===== src/rtl/vending_pkg.sv =====
// Shared types and coin decode for the change-giving vending machine.
package vending_pkg;

    typedef enum logic [1:0] {
        IDLE   = 2'd0,
        ACCUM  = 2'd1,
        VEND   = 2'd2,
        CHANGE = 2'd3
    } state_t;

    localparam logic [1:0] COIN_NONE = 2'b00;
    localparam logic [1:0] COIN_5    = 2'b01;
    localparam logic [1:0] COIN_10   = 2'b10;
    localparam logic [1:0] COIN_20   = 2'b11;

    // Coin value in 5-won units.
    function automatic logic [2:0] coin_units(input logic [1:0] coin);
        case (coin)
            COIN_5:  coin_units = 3'd1;
            COIN_10: coin_units = 3'd2;
            COIN_20: coin_units = 3'd4;
            default: coin_units = 3'd0;
        endcase
    endfunction

endpackage


===== src/rtl/vending_machine_change.sv =====
// Coin-accumulating vending controller: vends at PRICE_UNITS, returns excess
// as 5-won change pulses, supports cancel/refund, stock tracking and refill.
module vending_machine_change
    import vending_pkg::*;
#(
    parameter int PRICE_UNITS = 3,
    parameter int CREDIT_W    = 4,
    parameter int STOCK_W     = 4,
    parameter int INIT_STOCK  = 8
) (
    input  logic                clk,
    input  logic                rstn,
    input  logic [1:0]          coin,
    input  logic                cancel,
    input  logic                refill,
    output logic                newspaper,
    output logic                change_5,
    output logic                coin_reject,
    output logic [CREDIT_W-1:0] credit,
    output logic [STOCK_W-1:0]  stock,
    output logic                sold_out,
    output logic                busy
);

    // Three extra bits so credit plus the largest coin never wraps.
    localparam int SUM_W = CREDIT_W + 3;
    localparam logic [SUM_W-1:0]   MAX_CREDIT = SUM_W'((1 << CREDIT_W) - 1);
    localparam logic [SUM_W-1:0]   PRICE      = SUM_W'(PRICE_UNITS);
    localparam logic [STOCK_W-1:0] STOCK_INIT = STOCK_W'(INIT_STOCK);

    state_t              r_state, w_state_nxt;
    logic [CREDIT_W-1:0] r_credit, w_credit_nxt;
    logic [STOCK_W-1:0]  r_stock, w_stock_nxt;
    logic                r_coin_reject, w_coin_reject_nxt;

    logic [SUM_W-1:0]    w_sum;
    logic [SUM_W-1:0]    w_sum_less_price;
    logic                w_coin_present;
    logic                w_coin_bad;
    logic                w_coin_accept;
    logic                w_sold_out;

    assign w_sold_out     = (r_stock == '0);
    assign w_coin_present = (coin != COIN_NONE);
    assign w_sum          = SUM_W'(r_credit) + SUM_W'(coin_units(coin));
    assign w_sum_less_price = w_sum - PRICE;
    assign w_coin_bad     = w_sold_out || cancel || (w_sum > MAX_CREDIT);
    assign w_coin_accept  = w_coin_present && !w_coin_bad;

    always_comb begin
        w_state_nxt       = r_state;
        w_credit_nxt      = r_credit;
        w_stock_nxt       = r_stock;
        w_coin_reject_nxt = 1'b0;

        case (r_state)
            IDLE, ACCUM: begin
                if (w_coin_present && w_coin_bad) begin
                    w_coin_reject_nxt = 1'b1;
                end else if (w_coin_accept) begin
                    if (w_sum >= PRICE) begin
                        w_state_nxt  = VEND;
                        w_credit_nxt = w_sum_less_price[CREDIT_W-1:0];
                        w_stock_nxt  = r_stock - 1'b1;
                    end else begin
                        w_state_nxt  = ACCUM;
                        w_credit_nxt = w_sum[CREDIT_W-1:0];
                    end
                end

                // A coin arriving with cancel is already rejected above, so
                // the refund covers only the credit held before this cycle.
                if (r_state == ACCUM && cancel) begin
                    w_state_nxt = CHANGE;
                end else if (r_state == IDLE && refill && !w_coin_accept) begin
                    w_stock_nxt = STOCK_INIT;
                end
            end
            VEND: begin
                w_coin_reject_nxt = w_coin_present;
                w_state_nxt       = (r_credit != '0) ? CHANGE : IDLE;
            end
            CHANGE: begin
                w_coin_reject_nxt = w_coin_present;
                if (r_credit <= CREDIT_W'(1)) begin
                    w_credit_nxt = '0;
                    w_state_nxt  = IDLE;
                end else begin
                    w_credit_nxt = r_credit - 1'b1;
                end
            end
            default: begin
                w_state_nxt  = IDLE;
                w_credit_nxt = '0;
            end
        endcase
    end

    always_ff @(posedge clk) begin
        if (!rstn) begin
            r_state       <= IDLE;
            r_credit      <= '0;
            r_stock       <= STOCK_INIT;
            r_coin_reject <= 1'b0;
        end else begin
            r_state       <= w_state_nxt;
            r_credit      <= w_credit_nxt;
            r_stock       <= w_stock_nxt;
            r_coin_reject <= w_coin_reject_nxt;
        end
    end

    assign newspaper   = (r_state == VEND);
    assign change_5    = (r_state == CHANGE);
    assign busy        = (r_state == VEND) || (r_state == CHANGE);
    assign coin_reject = r_coin_reject;
    assign credit      = r_credit;
    assign stock       = r_stock;
    assign sold_out    = w_sold_out;

endmodule


===== config.mk =====
export PLATFORM = asap7
export DESIGN_NAME = vending_machine_change
export DESIGN_NICKNAME = d
export VERILOG_FILES = /design/src/rtl/vending_pkg.sv /design/src/rtl/vending_machine_change.sv
export SDC_FILE = /design/constraint.sdc
export NUM_CORES = 1
export LEC_CHECK = 0
export ABC_CLOCK_PERIOD_IN_PS = 300
export BUFFER_PORTS_ARGS = -buffer_cell BUFx2_ASAP7_75t_R
export CAP_MARGIN = 20
export CORE_MARGIN = 1.5
export CORE_UTILIZATION = 60
export CORNER = BC
export CTS_CLUSTER_SIZE = 10
export DETAILED_ROUTE_END_ITERATION = 16
export GPL_TIMING_DRIVEN = 0
export MAX_ROUTING_LAYER = M5
export PLACE_DENSITY = 0.86
export SLEW_MARGIN = 5
export SYNTH_ARGS = -nofsm -noshare
export SYNTH_HDL_FRONTEND = slang
export SYNTH_SLANG_ARGS = --single-unit

===== constraint.sdc =====
# times in ps, capacitances in fF
create_clock -name clk -period 300 [get_ports clk]
set_input_delay 45 -clock clk [delete_from_list [all_inputs] [get_ports clk]]
set_output_delay 45 -clock clk [all_outputs]
set_load 2 [all_outputs]

===== asap7_excerpts/config.mk =====
# Some lines of asap7/config.mk
# A value set with ?= is a default, which the design's own settings replace.
export DONT_USE_CELLS          = *x1p*_ASAP7* *xp*_ASAP7*
export DONT_USE_CELLS          += SDF* ICG*
export PLACE_DENSITY ?= 0.60
export MIN_ROUTING_LAYER       ?= M2
export MIN_CLK_ROUTING_LAYER   ?= M4
export MAX_ROUTING_LAYER       ?= M7

===== asap7_excerpts/tech.lef =====
# Some lines of asap7/lef/asap7_tech_1x_201209.lef
LAYER M1
  TYPE ROUTING ;
  DIRECTION VERTICAL ;
  PITCH 0.036 ;
  WIDTH 0.018 ;
END M1
LAYER M2
  TYPE ROUTING ;
  DIRECTION HORIZONTAL ;
  WIDTH 0.018 ;
  PITCH 0.045 0.036 ;
END M2
LAYER M3
  TYPE ROUTING ;
  DIRECTION VERTICAL ;
  PITCH 0.036 ;
  WIDTH 0.018 ;
END M3
LAYER M4
  TYPE ROUTING ;
  DIRECTION HORIZONTAL ;
  PITCH 0.048 ;
  WIDTH 0.024 ;
END M4
LAYER M5
  TYPE ROUTING ;
  DIRECTION VERTICAL ;
  PITCH 0.048 ;
  WIDTH 0.024 ;
END M5
LAYER M6
  TYPE ROUTING ;
  DIRECTION HORIZONTAL ;
  PITCH 0.064 ;
  WIDTH 0.032 ;
END M6
LAYER M7
  TYPE ROUTING ;
  DIRECTION VERTICAL ;
  PITCH 0.064 ;
  WIDTH 0.032 ;
  TYPE ROUTING ;
  DIRECTION VERTICAL ;
END M7
# Some lines of asap7/lef/asap7sc7p5t_28_R_1x_220121a.lef
SITE asap7sc7p5t
  CLASS CORE ;
  SIZE 0.054 BY 0.270 ;
END asap7sc7p5t

===== asap7_excerpts/setRC.tcl =====
# Some lines of asap7/setRC.tcl
# kohm/um and fF/um, for estimates until the routed wires are extracted.
set_layer_rc -layer M2 -resistance 4.62311E-02 -capacitance 1.84542E-01
set_layer_rc -layer M3 -resistance 3.63251E-02 -capacitance 1.53955E-01
set_layer_rc -layer M4 -resistance 2.03083E-02 -capacitance 1.89434E-01
set_layer_rc -layer M5 -resistance 1.93005E-02 -capacitance 1.71593E-01
set_layer_rc -layer M6 -resistance 1.18619E-02 -capacitance 1.76146E-01
set_layer_rc -layer M7 -resistance 1.25311E-02 -capacitance 1.47030E-01
set_wire_rc -signal -resistance 3.23151E-02 -capacitance 1.73323E-01
set_wire_rc -clock -resistance 5.13971E-02 -capacitance 1.44549E-01

===== asap7_excerpts/cells.lib =====
/* An excerpt, not the whole library; the values are those that the flow read. Cells: for some kinds
   of gate, the type with the most total area after synthesis of run 1. Some cells of the worst
   setup path after layout of run 1 are included. Delay tables are given for some arcs of that path.
   Units and nominal conditions, the same in each file, are given once. Everything else is left out.
   */
/* asap7/lib/NLDM/asap7sc7p5t_AO_RVT_FF_nldm_211120.lib.gz */
library (asap7sc7p5t_AO_RVT_FF_nldm_211120) {
  delay_model : table_lookup;
  capacitive_load_unit (1,ff);
  leakage_power_unit : "1pW";
  time_unit : "1ps";
  voltage_unit : "1V";
  input_threshold_pct_fall : 50;
  input_threshold_pct_rise : 50;
  nom_temperature : 0;
  nom_voltage : 0.77;
  output_threshold_pct_fall : 50;
  output_threshold_pct_rise : 50;
  slew_lower_threshold_pct_fall : 10;
  slew_lower_threshold_pct_rise : 10;
  slew_upper_threshold_pct_fall : 90;
  slew_upper_threshold_pct_rise : 90;
  operating_conditions (PVT_0P77V_0C) {
    process : 1;
    temperature : 0;
    voltage : 0.77;
  }
  cell (AO21x1_ASAP7_75t_R) {
    area : 0.08748;
    leakage_power () {
      value : 82.0151;
    }
    pin (Y) {
      direction : output;
      function : "(A1 * A2) + (B)";
      max_capacitance : 46.08;
    }
    pin (A1) {
      direction : input;
      capacitance : 0.620008;
    }
    pin (A2) {
      direction : input;
      capacitance : 0.634173;
    }
    pin (B) {
      direction : input;
      capacitance : 0.634463;
    }
  }
}
/* asap7/lib/NLDM/asap7sc7p5t_INVBUF_RVT_FF_nldm_220122.lib.gz */
library (asap7sc7p5t_INVBUF_RVT_FF_nldm_211120) {
  lu_table_template (delay_template_7x7_x1) {
    variable_1 : input_net_transition;
    variable_2 : total_output_net_capacitance;
  }
  cell (BUFx2_ASAP7_75t_R) {
    area : 0.0729;
    pin (Y) {
      direction : output;
      function : "A";
      max_capacitance : 92.16;
      timing () {
        related_pin : "A";
        timing_sense : positive_unate;
        timing_type : combinational;
        cell_fall (delay_template_7x7_x1) {
          index_1 ("5, 10, 20, 40, 80, 160, 320");
          index_2 ("1.44, 2.88, 5.76, 11.52, 23.04, 46.08, 92.16");
          values ( \
            "13.3951, 15.6055, 19.421, 26.363, 39.8217, 66.6058, 120.096", \
            "15.033, 17.2451, 21.0313, 27.9712, 41.4448, 68.2199, 121.71", \
            "18.1586, 20.3794, 24.1683, 31.066, 44.5322, 71.325, 124.821", \
            "22.9131, 25.2633, 29.1814, 36.1697, 49.6531, 76.4239, 129.922", \
            "29.5341, 32.0679, 36.0939, 43.2757, 56.7233, 83.4518, 136.725", \
            "38.7051, 41.5085, 45.8997, 53.2235, 66.7106, 93.3994, 146.873", \
            "51.8613, 55.0698, 59.9474, 67.7138, 81.4166, 108.192, 161.789" \
          );
        }
      }
    }
    pin (A) {
      direction : input;
      capacitance : 0.577042;
    }
  }
  cell (INVx1_ASAP7_75t_R) {
    area : 0.04374;
    pin (Y) {
      direction : output;
      function : "!A";
      max_capacitance : 46.08;
      timing () {
        related_pin : "A";
        timing_sense : negative_unate;
        timing_type : combinational;
        cell_fall (delay_template_7x7_x1) {
          index_1 ("5, 10, 20, 40, 80, 160, 320");
          index_2 ("0.72, 1.44, 2.88, 5.76, 11.52, 23.04, 46.08");
          values ( \
            "4.69356, 6.37879, 9.72935, 16.3992, 29.7051, 56.2699, 109.458", \
            "5.91043, 7.93671, 11.3697, 17.9746, 31.2557, 57.8164, 110.967", \
            "7.4414, 10.1602, 14.3589, 21.2492, 34.4354, 61.0358, 114.182", \
            "9.35102, 13.0167, 18.6943, 27.2499, 40.9069, 67.4718, 120.526", \
            "11.6061, 16.525, 24.021, 35.6269, 53.035, 80.1167, 133.667", \
            "14.0438, 20.6049, 30.6629, 45.8437, 69.4384, 104.651, 159.314", \
            "15.9662, 24.7547, 38.2493, 58.9832, 90.5531, 137.12, 207.424" \
          );
        }
      }
    }
    pin (A) {
      direction : input;
      capacitance : 0.683716;
    }
  }
}
/* asap7/lib/NLDM/asap7sc7p5t_OA_RVT_FF_nldm_211120.lib.gz */
library (asap7sc7p5t_OA_RVT_FF_nldm_211120) {
  cell (OAI21x1_ASAP7_75t_R) {
    area : 0.11664;
    leakage_power () {
      value : 91.5746;
    }
    pin (Y) {
      direction : output;
      function : "(!A1 * !A2) + (!B)";
      max_capacitance : 46.08;
    }
    pin (A1) {
      direction : input;
      capacitance : 1.23921;
    }
    pin (A2) {
      direction : input;
      capacitance : 1.07892;
    }
    pin (B) {
      direction : input;
      capacitance : 1.37889;
    }
  }
}
/* asap7/lib/NLDM/asap7sc7p5t_SIMPLE_RVT_FF_nldm_211120.lib.gz */
library (asap7sc7p5t_SIMPLE_RVT_FF_nldm_250407) {
  cell (AND2x2_ASAP7_75t_R) {
    area : 0.08748;
    cell_leakage_power : 91.3895;
    leakage_power () {
      value : 91.3895;
    }
    pin (Y) {
      direction : output;
      function : "(A * B)";
      max_capacitance : 92.16;
    }
    pin (A) {
      direction : input;
      capacitance : 0.565527;
    }
    pin (B) {
      direction : input;
      capacitance : 0.577011;
    }
  }
}
/* asap7/lib/NLDM/asap7sc7p5t_SEQ_RVT_FF_nldm_220123.lib */
library (asap7sc7p5t_SEQ_RVT_FF_nldm_220123) {
  cell (DFFHQNx1_ASAP7_75t_R) {
    area : 0.2916;
    leakage_power () {
      value : 150.698;
    }
    pin (QN) {
      direction : output;
      function : "IQN";
      max_capacitance : 46.08;
    }
    pin (CLK) {
      direction : input;
      capacitance : 0.52201;
    }
    pin (D) {
      direction : input;
      capacitance : 0.62135;
    }
    ff (IQN,IQNN) {
      clocked_on : "CLK";
      next_state : "!D";
    }
  }
}

==> After elaboration in Yosys (flattened, before gate mapping) <==
Index checks and enable logic that the tools add are counted.
{ "classes": {"addsub": 4, "muxes": 20, "n_shift": 0, "n_eq_ne": 11, "bitwise": 0, "div_mod_pow": 0, "n_lt_le_gt_ge": 3, "n_reduce_logical": 19, "multipliers": 0} }
{ "ops": {"columns": ["operator", "count"], "rows": [
  ["4-bit 2-to-1 mux", 9],
  ["2-bit 2-to-1 mux", 6],
  ["3-bit one-hot mux with 3 select lines", 1],
  ["2-bit equality test (second input constant)", 4],
  ["4-bit one-hot mux with 2 select lines", 1],
  ["4-bit by 1-bit subtractor with 4-bit output (second input constant)", 2],
  ["3-bit != test (second input constant)", 2],
  ["2-bit one-hot mux with 3 select lines", 1],
  ["3-bit AND reduction", 2],
  ["4-bit by 3-bit adder with 5-bit output", 1],
  ["5-bit by 2-bit greater-or-equal comparator with 1-bit output (second input constant)", 1],
  ["5-bit by 4-bit greater-than comparator with 1-bit output (second input constant)", 1],
  ["1-bit logical AND", 5],
  ["2-bit by 1-bit equality test with 1-bit output (second input constant)", 2],
  ["4-bit by 1-bit <= comparator with 1-bit output (second input constant)", 1],
  ["4-bit zero test", 1],
  ["2-bit != test (second input constant)", 2],
  ["2-bit nonzero test", 2],
  ["4-bit nonzero test", 1],
  ["2-bit OR reduction", 2],
  ["4-bit by 2-bit subtractor with 4-bit output (second input constant)", 1],
  ["1-bit logical OR", 3],
  ["1-bit zero test", 2],
  ["2-bit zero test", 1],
  ["other kinds (3)", 3]
]} }
{ "word_totals": {"out_inout_bits": 13, "ramBits": 0, "n_memories": 0, "input_bits": 6, "latchBits": 0, "romBits": 0, "register_bits": 11} }

==> Depth between registers and ports, before layout <==
Gate-level depths: netlist of run 1.
{ "depth": {"depth_word": 11, "depth_mapped": 7} }

==> Least setup slack after synthesis of run 1 <==
OpenSTA, ideal clock, no wires.
{ "synth_path": {"path_type": "input-to-reg", "from": "input port coin[0]", "to": "register r_stock[2] (netlist: stock[2])", "t_required_ps": 284.9, "n_path_buf": 1, "t_arrival_ps": 184.0, "path_slack_ps": 100.9, "setup_ps": 15.1, "path_stages": 7, "path_cell_list": "BUFx4f > INVx2 > OA211x2 > OA21x2 > OR5x1 > NOR2x1 > OA21x2"} }
{ "synth_between": {"elab_chain_len": 11, "word_cells_on_any_way": 19, "cone_classes": "add/sub (1); order compare (2); eq/ne (3); mux (6); reduce/logical (7)"} }
{ "synth_lines": {"columns": ["item", "line_no", "rtl"], "rows": [
  ["from (decl)", "vending_machine_change.sv:13", "input logic [1:0] coin,"],
  ["2-bit equality test or 2-bit by 1-bit equality test with 1-bit output (tied branches)", "vending_pkg.sv:18", "case (coin)"],
  ["3-bit one-hot mux with 3 select lines", "vending_pkg.sv:18", null],
  ["4-bit by 3-bit adder with 5-bit output", "vending_machine_change.sv:45", "assign w_sum = SUM_W'(r_credit) + SUM_W'(coin_units(coin));"],
  ["5-bit by 4-bit greater-than comparator with 1-bit output", "vending_machine_change.sv:47", "assign w_coin_bad = w_sold_out || cancel || (w_sum > MAX_CREDIT);"],
  ["1-bit logical OR", "vending_machine_change.sv:47", null],
  ["1-bit zero test", "vending_machine_change.sv:48", "assign w_coin_accept = w_coin_present && !w_coin_bad;"],
  ["1-bit logical AND", "vending_machine_change.sv:48", null],
  ["4-bit 2-to-1 mux or 1-bit zero test (tied branches)", "vending_machine_change.sv:60, vending_machine_change.sv:75", null],
  ["4-bit 2-to-1 mux or 1-bit logical AND (tied branches)", "vending_machine_change.sv:58, vending_machine_change.sv:75", null],
  ["4-bit 2-to-1 mux", "vending_machine_change.sv:75", "end else if (r_state == IDLE && refill && !w_coin_accept) begin"],
  ["4-bit 2-to-1 mux (*)", "vending_machine_change.sv:73", "if (r_state == ACCUM && cancel) begin"],
  ["to (signal assigned)", "vending_machine_change.sv:108", "r_stock <= w_stock_nxt;"],
  ["to (decl)", "vending_machine_change.sv:33", "logic [STOCK_W-1:0] r_stock, w_stock_nxt;"]
]} }
Every way passes the cells marked *; elsewhere a longest branch is shown, timed or not.
A chain may end at the register's enable or synchronous reset.

==> Worst setup path in the final report of run 1 <==
{ "layout_path": {"from": "register r_state[1]", "to": "output port change_5"} }
{ "layout_between": {"elab_chain_len": 1} }
{ "layout_lines": {"columns": ["item", "line_no", "rtl"], "rows": [
  ["from (decl)", "vending_machine_change.sv:31", "state_t r_state, w_state_nxt;"],
  ["from (signal assigned)", "vending_machine_change.sv:106", "r_state <= w_state_nxt;"],
  ["2-bit equality test", "vending_machine_change.sv:114", "assign change_5 = (r_state == CHANGE);"],
  ["to (decl)", "vending_machine_change.sv:17", "output logic change_5,"]
]} }
Every way passes these cells.

==> The excerpt's cells in the synthesized netlist of run 1 <==
{ "synth_cell_usage": {"columns": ["cell", "count", "area_um2"], "rows": [
  ["DFFHQNx1", 11, 3.208],
  ["OAI21x1", 9, 1.050],
  ["AND2x2", 7, 0.612],
  ["AO21x1", 7, 0.612],
  ["INVx1", 12, 0.525],
  ["BUFx2", 5, 0.364],
  ["other types (25)", 71, 7.480],
  ["total", 122, 13.851]
]} }

==> Cell delays on the worst setup path of the routed design of run 1 <==
Loads are pin plus wire capacitance. Wire resistance can move a delay away from a plain table lookup.
{ "layout_path_start": {"path_type": "reg-to-output", "launch_clock_arrival_ps": 29.1} }
{ "layout_path_arcs": {"columns": ["cell", "pins", "edges", "wire_delay_in_ps", "input_transition_ps", "load_cap_fF", "cell_delay_ps", "out_arrival_ps"], "rows": [
  ["DFFHQNx1", "CLK -> QN", "rise -> rise", 0.0, 15.3, 0.65, 36.3, 65.4],
  ["BUFx2", "A -> Y", "rise -> rise", 0.0, 11.8, 7.76, 23.5, 89.0],
  ["OR2x2", "A -> Y", "rise -> rise", 1.1, 27.3, 0.81, 19.3, 109.4],
  ["BUFx3", "A -> Y", "rise -> rise", 0.1, 6.7, 8.30, 18.8, 128.2],
  ["INVx1", "A -> Y", "rise -> fall", 0.4, 20.4, 4.15, 17.3, 146.0],
  ["BUFx2", "A -> Y", "fall -> fall", 0.4, 25.1, 2.13, 20.3, 166.7]
]} }
{ "layout_capture": {"t_arrival_ps": 166.9, "t_required_ps": 255.0, "path_slack_ps": 88.1} }

==> results of run 1 <==
[kinds of logic (layout without fill, tap and decap cells)]
| group | after synthesis | in the layout | share of synthesized area |
|---|---|---|---|
| AND/OR/NAND/NOR | 44 | 44 | 0.298 |
| AO/OA/AOI/OAI | 39 | 39 | 0.319 |
| buffers and inverters | 24 | 45 | 0.105 |
| flip-flops | 11 | 11 | 0.232 |
| XOR/XNOR | 4 | 4 | 0.0463 |
[state kept, by name (all words and copies together) (netlist names)]
signal and count:
r_state 2, credit 4, stock 4, coin_reject 1
[cells in the final DEF, fill, tap and decap left out, drive strengths merged, types with 2 or more instances in the layout]
cell	count
OA211	6
AOI21	3
AO21	7
OR3	6
OA21	9
XNOR2	2
NOR2	5
AND2	7
AND3	6
DFFHQN	11
INV	15
AO32	2
XOR2	2
NAND2	6
OAI21	9
BUF	30
OR4	6
OR2	3
AND4	2
[layout make-up]
type | count | area, um^2
Multi-Input combinational cell | 87 | 9.19
Sequential cell | 11 | 3.21
Tap cell | 34 | 0.991
Fill cell | 117 | 5.44
Buffer | 9 | 0.744
Clock buffer | 4 | 0.292
Timing Repair Buffer | 17 | 1.24
Inverter | 15 | 0.714
[metal layers]
layer / routed length [um] / global-route usage / up-vias
M7: 0 / - / -
M6: 0 / - / 0
M5: 14 / 0.0294 / 0
M4: 21 / 0.00964 / 13
M3: 135 / 0.120 / 71
M2: 99 / 0.116 / 601
M1: - / - / 471
[power by group]
part           leakage (uW)  internal [uW]  switching [uW]
Sequential          0.00176           67.5            5.78
Combinational       0.00879           55.9            59.7
Clock              0.000174           17.7            19.2
Total                0.0107            141            84.7
[metrics by stage]
stage          cell area, um^2  utilization  cells  setup slack [ps]
3_3_place_gp              16.1        0.737    173              79.8
3_5_place_dp              16.1        0.737    173              80.0
6_report                  16.4        0.751    177              88.1
4_1_cts                   16.4        0.751    177              87.9
2_1_floorplan             13.9            -    122               101
5_1_grt                   16.4        0.751    177              83.8
[critical path: cells and delay by family, from the launching register on]
kind                   cells  cell delay [ps]
AND/OR/NAND/NOR            1               19
flip-flops                 1               36
buffers and inverters      4               80
[final timing paths]
check              from        end  slack, ps  cells past startpoint
min                rstn  credit[3]         32                      2
max          r_state[1]   change_5         88                      5
max reg2reg    stock[0]  credit[0]        103                      6
min reg2reg    stock[3]   stock[3]         38                      1
==> impl_results.md, run 1 <==
* Final worst path period share at 0.706
* Mean Syn Cell Area at 0.114 um^2
* H-tree Lvls at 1
* Worst min path class: in -> reg
* Root Buffer: BUFx2
* Post-route DRC violation count at 0
* Worst Setup Start Kind: flop
* First DRT Iteration DRCs at 29
* Final HPWL from detailed placement at 215 um
* Final Hold Viols at 0
* Synth Cell Area at 13.9 um^2
* N_diodes at 0
* Fmax at 4720 MHz
* IO Port Bufs at 17
* TNS Setup at 0 ps
* Initial Util at 0.635
* RSZ-0062 raised after global routing: false
* Fin crit period at 212 ps
* Final GP Congestion at 0.568
* Clock tree sinks at 11
* CP required at 255 ps
* Final nets at 150
* Slew headroom at 0.849
* Final Skew at 1.73 ps
* ANT nets after route at 0
* Slowest stage cell, crit path: DFFHQNx1
* Die area at 60.9 um^2
* Avg WL per Cell at 1.53 um
* Rows at 17
* CTS hold repair buffers at 0
* Syn_nets at 128
* Main synth FF type: DFFHQNx1
* DR vias/cell at 6.53
* Crit-path max FO at 10
* Post-Route WL at 270 um
* Skew-Pair Late Insertion Delay at 30 ps
* Cell variety after synth at 31
* Post_cts resized at 0
* Pwr/cell area at 13800 mW/mm^2
* Post-synth top area cell: DFFHQNx1
* Maximum VDD drop at 5.33 mV
* Setup Fix Bufs, Post-CTS at 0
* # IOs at 19
* GR Overflow Total at 0
* Total power draw at 226 uW
* TritonCTS clock tree: done
* Synth top area cells: DFFHQNx1 (23%), OAI21x1 (7.6%), OA21x2 (6.6%), OA211x2 (5.1%), AND2x2 (4.4%)
* Core Footprint at 21.8 um^2
* Synth warn at 1
* Critical path class: reg -> out
* CTS clk-pin slew, worst paths at 16 ps
* Seq cells post-synth at 11
* First-pass GRT wire length at 446 um
* Critical path data arrival time at 167 ps
* CTS max path bufs at 2
* CP peak stage delay at 36 ps
* Area share of the largest cell type after synthesis at 0.232
* Worst-path cell chain: BUFx2, OR2x2, BUFx3, INVx1, BUFx2
* Synth top cells by count: INVx1 (12), DFFHQNx1 (11), OA21x2 (9), OAI21x1 (9)
* Die Ht at 7.80 um
* Count leader, synth: INVx1
* Register area share after synthesis at 0.232
* Vias in the first global route at 1087
* Status: finished, final reports clean
* Max Cap Viol at 0
* Global-route usage over all layers at 0.0741
* CP Capture Type: output pin
* Cells after Synth at 122
* Worst-Margin Slew at 48.3 ps
* CP most frequent cell: BUFx2
* Leakage Power at 0.0107 uW
* Layout area overhead at 18.2%
* Die Wd at 7.80 um
* Vias at 1156
* Slew Limit Fails at 0
* Async S/R FF share, synth at 0
* Share of layout cells above drive strength 1 at 0.455
* Setup-failing EPs final at 0
* Largest net degree at the start of global routing at 11
* DR pass1 iterations at 4
* Number of buffers created by CTS at 3
* Hold Slack at 32.2 ps
(Power assumes the default switching activity.)
==> run 2: changes to the inputs <==
Settings changed: ABC_CLOCK_PERIOD_IN_PS 300 to 206, CORE_UTILIZATION 60 to 56, PLACE_DENSITY 0.86 to 0.81.
Clock period 300 ps to 206 ps, I/O delays scaled along.
==> run 2 against run 1 <==
Worst setup slack lost 79 ps. Clock-buffer cell count did not move. Global-route usage increased by 0.13 points. Worst hold slack lost 15 ps. Combinational power up 46%. Critical path depth rose by 1. Clock skew is 0.18 ps higher. Core utilization decreased by 1.7 points. Wire length increased by 3.3%. Critical endpoint is now credit[0]. Largest cell class unchanged. Largest power group unchanged.
==> impl_results.md, run 2 (synthesis gave the netlist of run 1 again) <==
* TritonCTS clock tree: done
* M3 wire len at 126 um
* WL M4 at 21 um
* TNS Setup at 0 ps
* RSZ-0062 raised after global routing: false
* # IOs at 19
* Commonest non-fill, non-tap cell in the layout: BUFx2
* Max Cap Viol at 0
* M2 wire length at 116 um
* Crit-path max FO at 7
* Buf+Inv Stages, Crit Path at 0
* FF-to-FF path depth at 6
* Final HPWL from detailed placement at 221 um
* Vias at 1144
* Slowest stage cell, crit path: DFFHQNx1
* Worst-Margin Slew at 49.4 ps
* Number of buffers created by CTS at 3
* Setup Fix Bufs, Post-CTS at 0
* Leakage Power at 0.0109 uW
* Rows at 17
* Initial Util at 0.614
* Vias in the first global route at 1096
* Die Wd at 7.97 um
* CP Depth at 6
* GR Overflow Total at 0
* Critical path's top delay family: compound AO/OA/AOI/OAI gates
* DR pass1 iterations at 2
* Fin crit period at 197 ps
* Skew-Pair Late Insertion Delay at 30 ps
* N_diodes at 0
* Fmax at 5080 MHz
* Final GP Congestion at 0.544
* Post-Route WL at 279 um
* IO Port Bufs at 17
* Post-place setup slack at 0.221 ps
* Status: finished, final reports clean
* Total power draw at 359 uW
* Final worst path period share at 0.956
* Worst Setup Start Kind: flop
* Layout area overhead at 19.5%
* ANT nets after route at 0
* CP peak stage delay at 48 ps
* Worst min path class: in -> reg
* Post_cts resized at 0
* Final Skew at 1.91 ps
* H-tree Lvls at 1
* Final nets at 150
* Hold path depth at 2
* Die area at 63.6 um^2
* CTS hold repair buffers at 0
* Most frequent cells in the layout: BUFx2 (25), INVx1 (11), DFFHQNx1 (11)
* DR vias/cell at 6.46
* CP Capture Type: flop
* Avg WL per Cell at 1.58 um
* Maximum VDD drop at 7.80 mV
* CTS clk-pin slew, worst paths at 18 ps
* Core Footprint at 22.6 um^2
* Setup-failing EPs final at 0
* Global-route usage over all layers at 0.0753
* First DRT Iteration DRCs at 29
* Critical path data arrival time at 227 ps
* Die Ht at 7.97 um
* Share of layout cells above drive strength 1 at 0.462
* Pwr/cell area at 21700 mW/mm^2
* Slew headroom at 0.846
* Root Buffer: BUFx2
* Worst-path cell chain: AND4x2, OR3x1, AO31x2, OAI21x1, OA21x2, OA211x2
* First-pass GRT wire length at 474 um
* CP required at 236 ps
* Setup ws final at 9.09 ps
* Slew Limit Fails at 0
* Clock tree sinks at 11
* CTS max path bufs at 2
* Final Hold Viols at 0
* Critical path class: reg -> reg
* Post-route DRC violation count at 0
* Largest net degree at the start of global routing at 11
[run 2: cell count changes in the layout (fill, tap and decap cells not counted)]
| cell | previous run | this run |
|---|---|---|
| BUFx2 | 26 | 25 |
| BUFx12 | 0 | 1 |
| INVx1 | 12 | 11 |
| INVx2 | 2 | 3 |
[run 2: final timing paths]
path	to	from	slack (ps)
hold reg to reg	stock[3]	stock[3]	38
setup / recovery	credit[0]	stock[0]	9
hold / removal	credit[3]	rstn	17
setup reg to reg	credit[0]	stock[0]	9
[run 2: report_power, final]
| group | leakage [uW] | total, uW | switching, uW | internal [uW] |
|---|---|---|---|---|
| clock network | 0.000359 | 83.3 | 31.1 | 52.2 |
| logic | 0.00881 | 169 | 88.1 | 81.4 |
| registers | 0.00176 | 106 | 8.24 | 98.0 |
| total | 0.0109 | 359 | 127 | 232 |
[run 2: layout make-up]
class / instances / area [um^2]
fill: 122 / 6.01
multi-input combinational: 87 / 9.19
clock buffer: 4 / 0.452
buffer: 9 / 0.744
tap: 34 / 0.991
sequential: 11 / 3.21
inverter: 15 / 0.729
timing repair buffer: 17 / 1.24
[run 2: layer usage]
layer  vias up  global-route usage  part of all wire
M1         471                   -                 -
M2         591               0.142              0.42
M3          69               0.105              0.45
M4          13              0.0129             0.075
M5           0              0.0227             0.054
M6           0                   -                 0
M7           -                   -                 0
[run 2: worst reg2reg max path: cells and delay by family, from the launching register on]
kind / cells / stage delay (ps)
flops: 1 / 48
compound gates: 4 / 102
simple gates: 2 / 46
[run 2: metrics by stage]
stage / utilization / instance area [um^2] / instances / hold WS (ps)
floorplan: - / 13.9 / 122 / 31.1
global placement: 0.713 / 16.1 / 173 / 37.7
detailed placement: 0.713 / 16.1 / 173 / 37.6
CTS: 0.733 / 16.5 / 177 / 16.3
global route: 0.734 / 16.5 / 177 / 15.8
finish: 0.734 / 16.5 / 177 / 16.7
==> run 3: changes to the inputs <==
Settings changed: ABC_CLOCK_PERIOD_IN_PS 206 to 182.
Clock period 206 ps to 182 ps, I/O delays scaled along.
==> run 3 against run 2 <==
Worst setup slack worse by 8.9 ps. Power is 20% higher. Register-to-register slack worse by 9 ps. Worst hold slack worse by 3.8 ps. Clock skew hardly changed. Global-route usage is 0.11 points higher. Via count is 7.0% higher. Sequential share of layout area is 1.1 points lower. Combinational power is 28% higher.
==> impl_results.md, run 3 (synthesis gave the netlist of run 1 again) <==
* Final worst path period share at 0.999
* P_int at 281 uW
* Post-route insts no fill at 186
* Number of buffers created by CTS at 3
* CTS max path bufs at 2
* DR vias/cell at 6.58
* Leakage Power at 0.0123 uW
* Commonest non-fill, non-tap cell in the layout: BUFx2
* Slew Limit Fails at 0
* Worst-Margin Slew at 41.8 ps
* Logic gate share of total power at 0.502
* Root Buffer: BUFx2
* Max Cap Viol at 0
* H-tree Lvls at 1
* Skew-Pair Late Insertion Delay at 31 ps
* Vias in the first global route at 1101
* Final GP Congestion at 0.550
* Final Skew at 1.87 ps
* Global-route usage over all layers at 0.0764
* Largest net degree at the start of global routing at 11
* Switching share of power at 0.348
* Post-Route WL at 286 um
* DR pass1 iterations at 2
* Final HPWL from detailed placement at 216 um
* CP required at 206 ps
* Core Footprint at 22.6 um^2
* Most frequent cells in the layout: BUFx2 (22), BUFx3 (14), INVx1 (11)
* Slew headroom at 0.869
* N_diodes at 0
* Final Hold Viols at 0
* Worst Setup Start Kind: flop
* Setup-failing EPs final at 0
* Avg WL per Cell at 1.54 um
* Die Wd at 7.97 um
* Seq pwr share at 0.280
* GR Overflow Total at 0
* Rows at 17
* Die Ht at 7.97 um
* Fmax at 5500 MHz
* Maximum VDD drop at 9.45 mV
* TNS Setup at 0 ps
* Critical path class: reg -> reg
* RSZ-0062 raised after global routing: true
* Initial Util at 0.614
* Clk network pwr share at 0.218
* CTS clk-pin slew, worst paths at 18 ps
* Post-route DRC violation count at 0
* Worst min path class: in -> reg
* Die area at 63.6 um^2
* Critical path data arrival time at 205 ps
* # IOs at 19
* Total power draw at 431 uW
* DP Cell Count at 173
* Final Core Density at 0.782
* First-pass GRT wire length at 470 um
* Final nets at 159
* Layout area overhead at 27.4%
* TritonCTS clock tree: done
* Fin crit period at 182 ps
* Pwr/cell area at 24400 mW/mm^2
* CTS hold repair buffers at 0
* ANT nets after route at 0
* NetSw at 150 uW
* Share of layout cells above drive strength 1 at 0.513
* Status: finished, final reports clean
* Crit-path max FO at 7
* IO Port Bufs at 17
* Vias at 1224
* First DRT Iteration DRCs at 63
* CP Capture Type: flop
* Clock tree sinks at 11
run 3: area by class of cell:
class	count	area, um^2
well taps	34	0.991
fillers	119	4.91
plain buffers	8	0.758
clock buffers	4	0.452
multi-input cells	87	9.35
repair buffers	27	2.11
flip-flops and latches	11	3.22
inverters	15	0.758
run 3: path summary, 6_finish.rpt:
| path | end | depth (start not counted) | from | slack, ps |
|---|---|---|---|---|
| worst min register to register | stock[3] | 2 | stock[3] | 49 |
| worst max-delay path | credit[3] | 7 | stock[0] | 0.2 |
| worst max register to register | credit[3] | 7 | stock[0] | 0.2 |
| worst min-delay path | credit[3] | 2 | rstn | 13 |
run 3: power by group through the flow:
stage | logic [uW] | registers, uW | clock network, uW
floorplan | 162 | 122 | 0
CTS | 210 | 119 | 94.0
global placement | 190 | 124 | 0
detailed placement | 191 | 124 | 0
global route | 224 | 121 | 98.2
finish | 216 | 121 | 94.0
run 3: routing by layer:
| layer | up-vias | routed length [um] | global-route usage |
|---|---|---|---|
| M7 | - | 0 | - |
| M6 | 0 | 0 | - |
| M5 | 0 | 15 | 0.0255 |
| M4 | 16 | 26 | 0.0142 |
| M3 | 88 | 133 | 0.111 |
| M2 | 631 | 111 | 0.136 |
| M1 | 489 | - | - |
run 3: critical path, cell delays in order (launching register included):
cell and delay (ps):
DFFHQNx1 43, AND4x2 30, OR3x1 13, AO31x2 24, OAI21x1 19, BUFx3 19
OAI21x1 8, OA21x2 16
run 3: what timing repair did:
item,4_1_cts,5_1_grt
setup endpoints to repair,7,7
setup buffers,8,2
gates resized for setup,4,6
pin swaps,5,5
gates cloned,0,0
run 3: stage by stage:
step                      worst slack (ps)  cell area [um^2]  hold slack [ps]
after floorplan                      -6.83              13.9             27.5
after global placement               -22.2              16.1             37.8
after detailed placement             -23.0              16.1             37.8
after CTS                            0.591              17.3             13.0
after global routing                 -4.21              17.6             12.3
final                                0.222              17.6             12.9
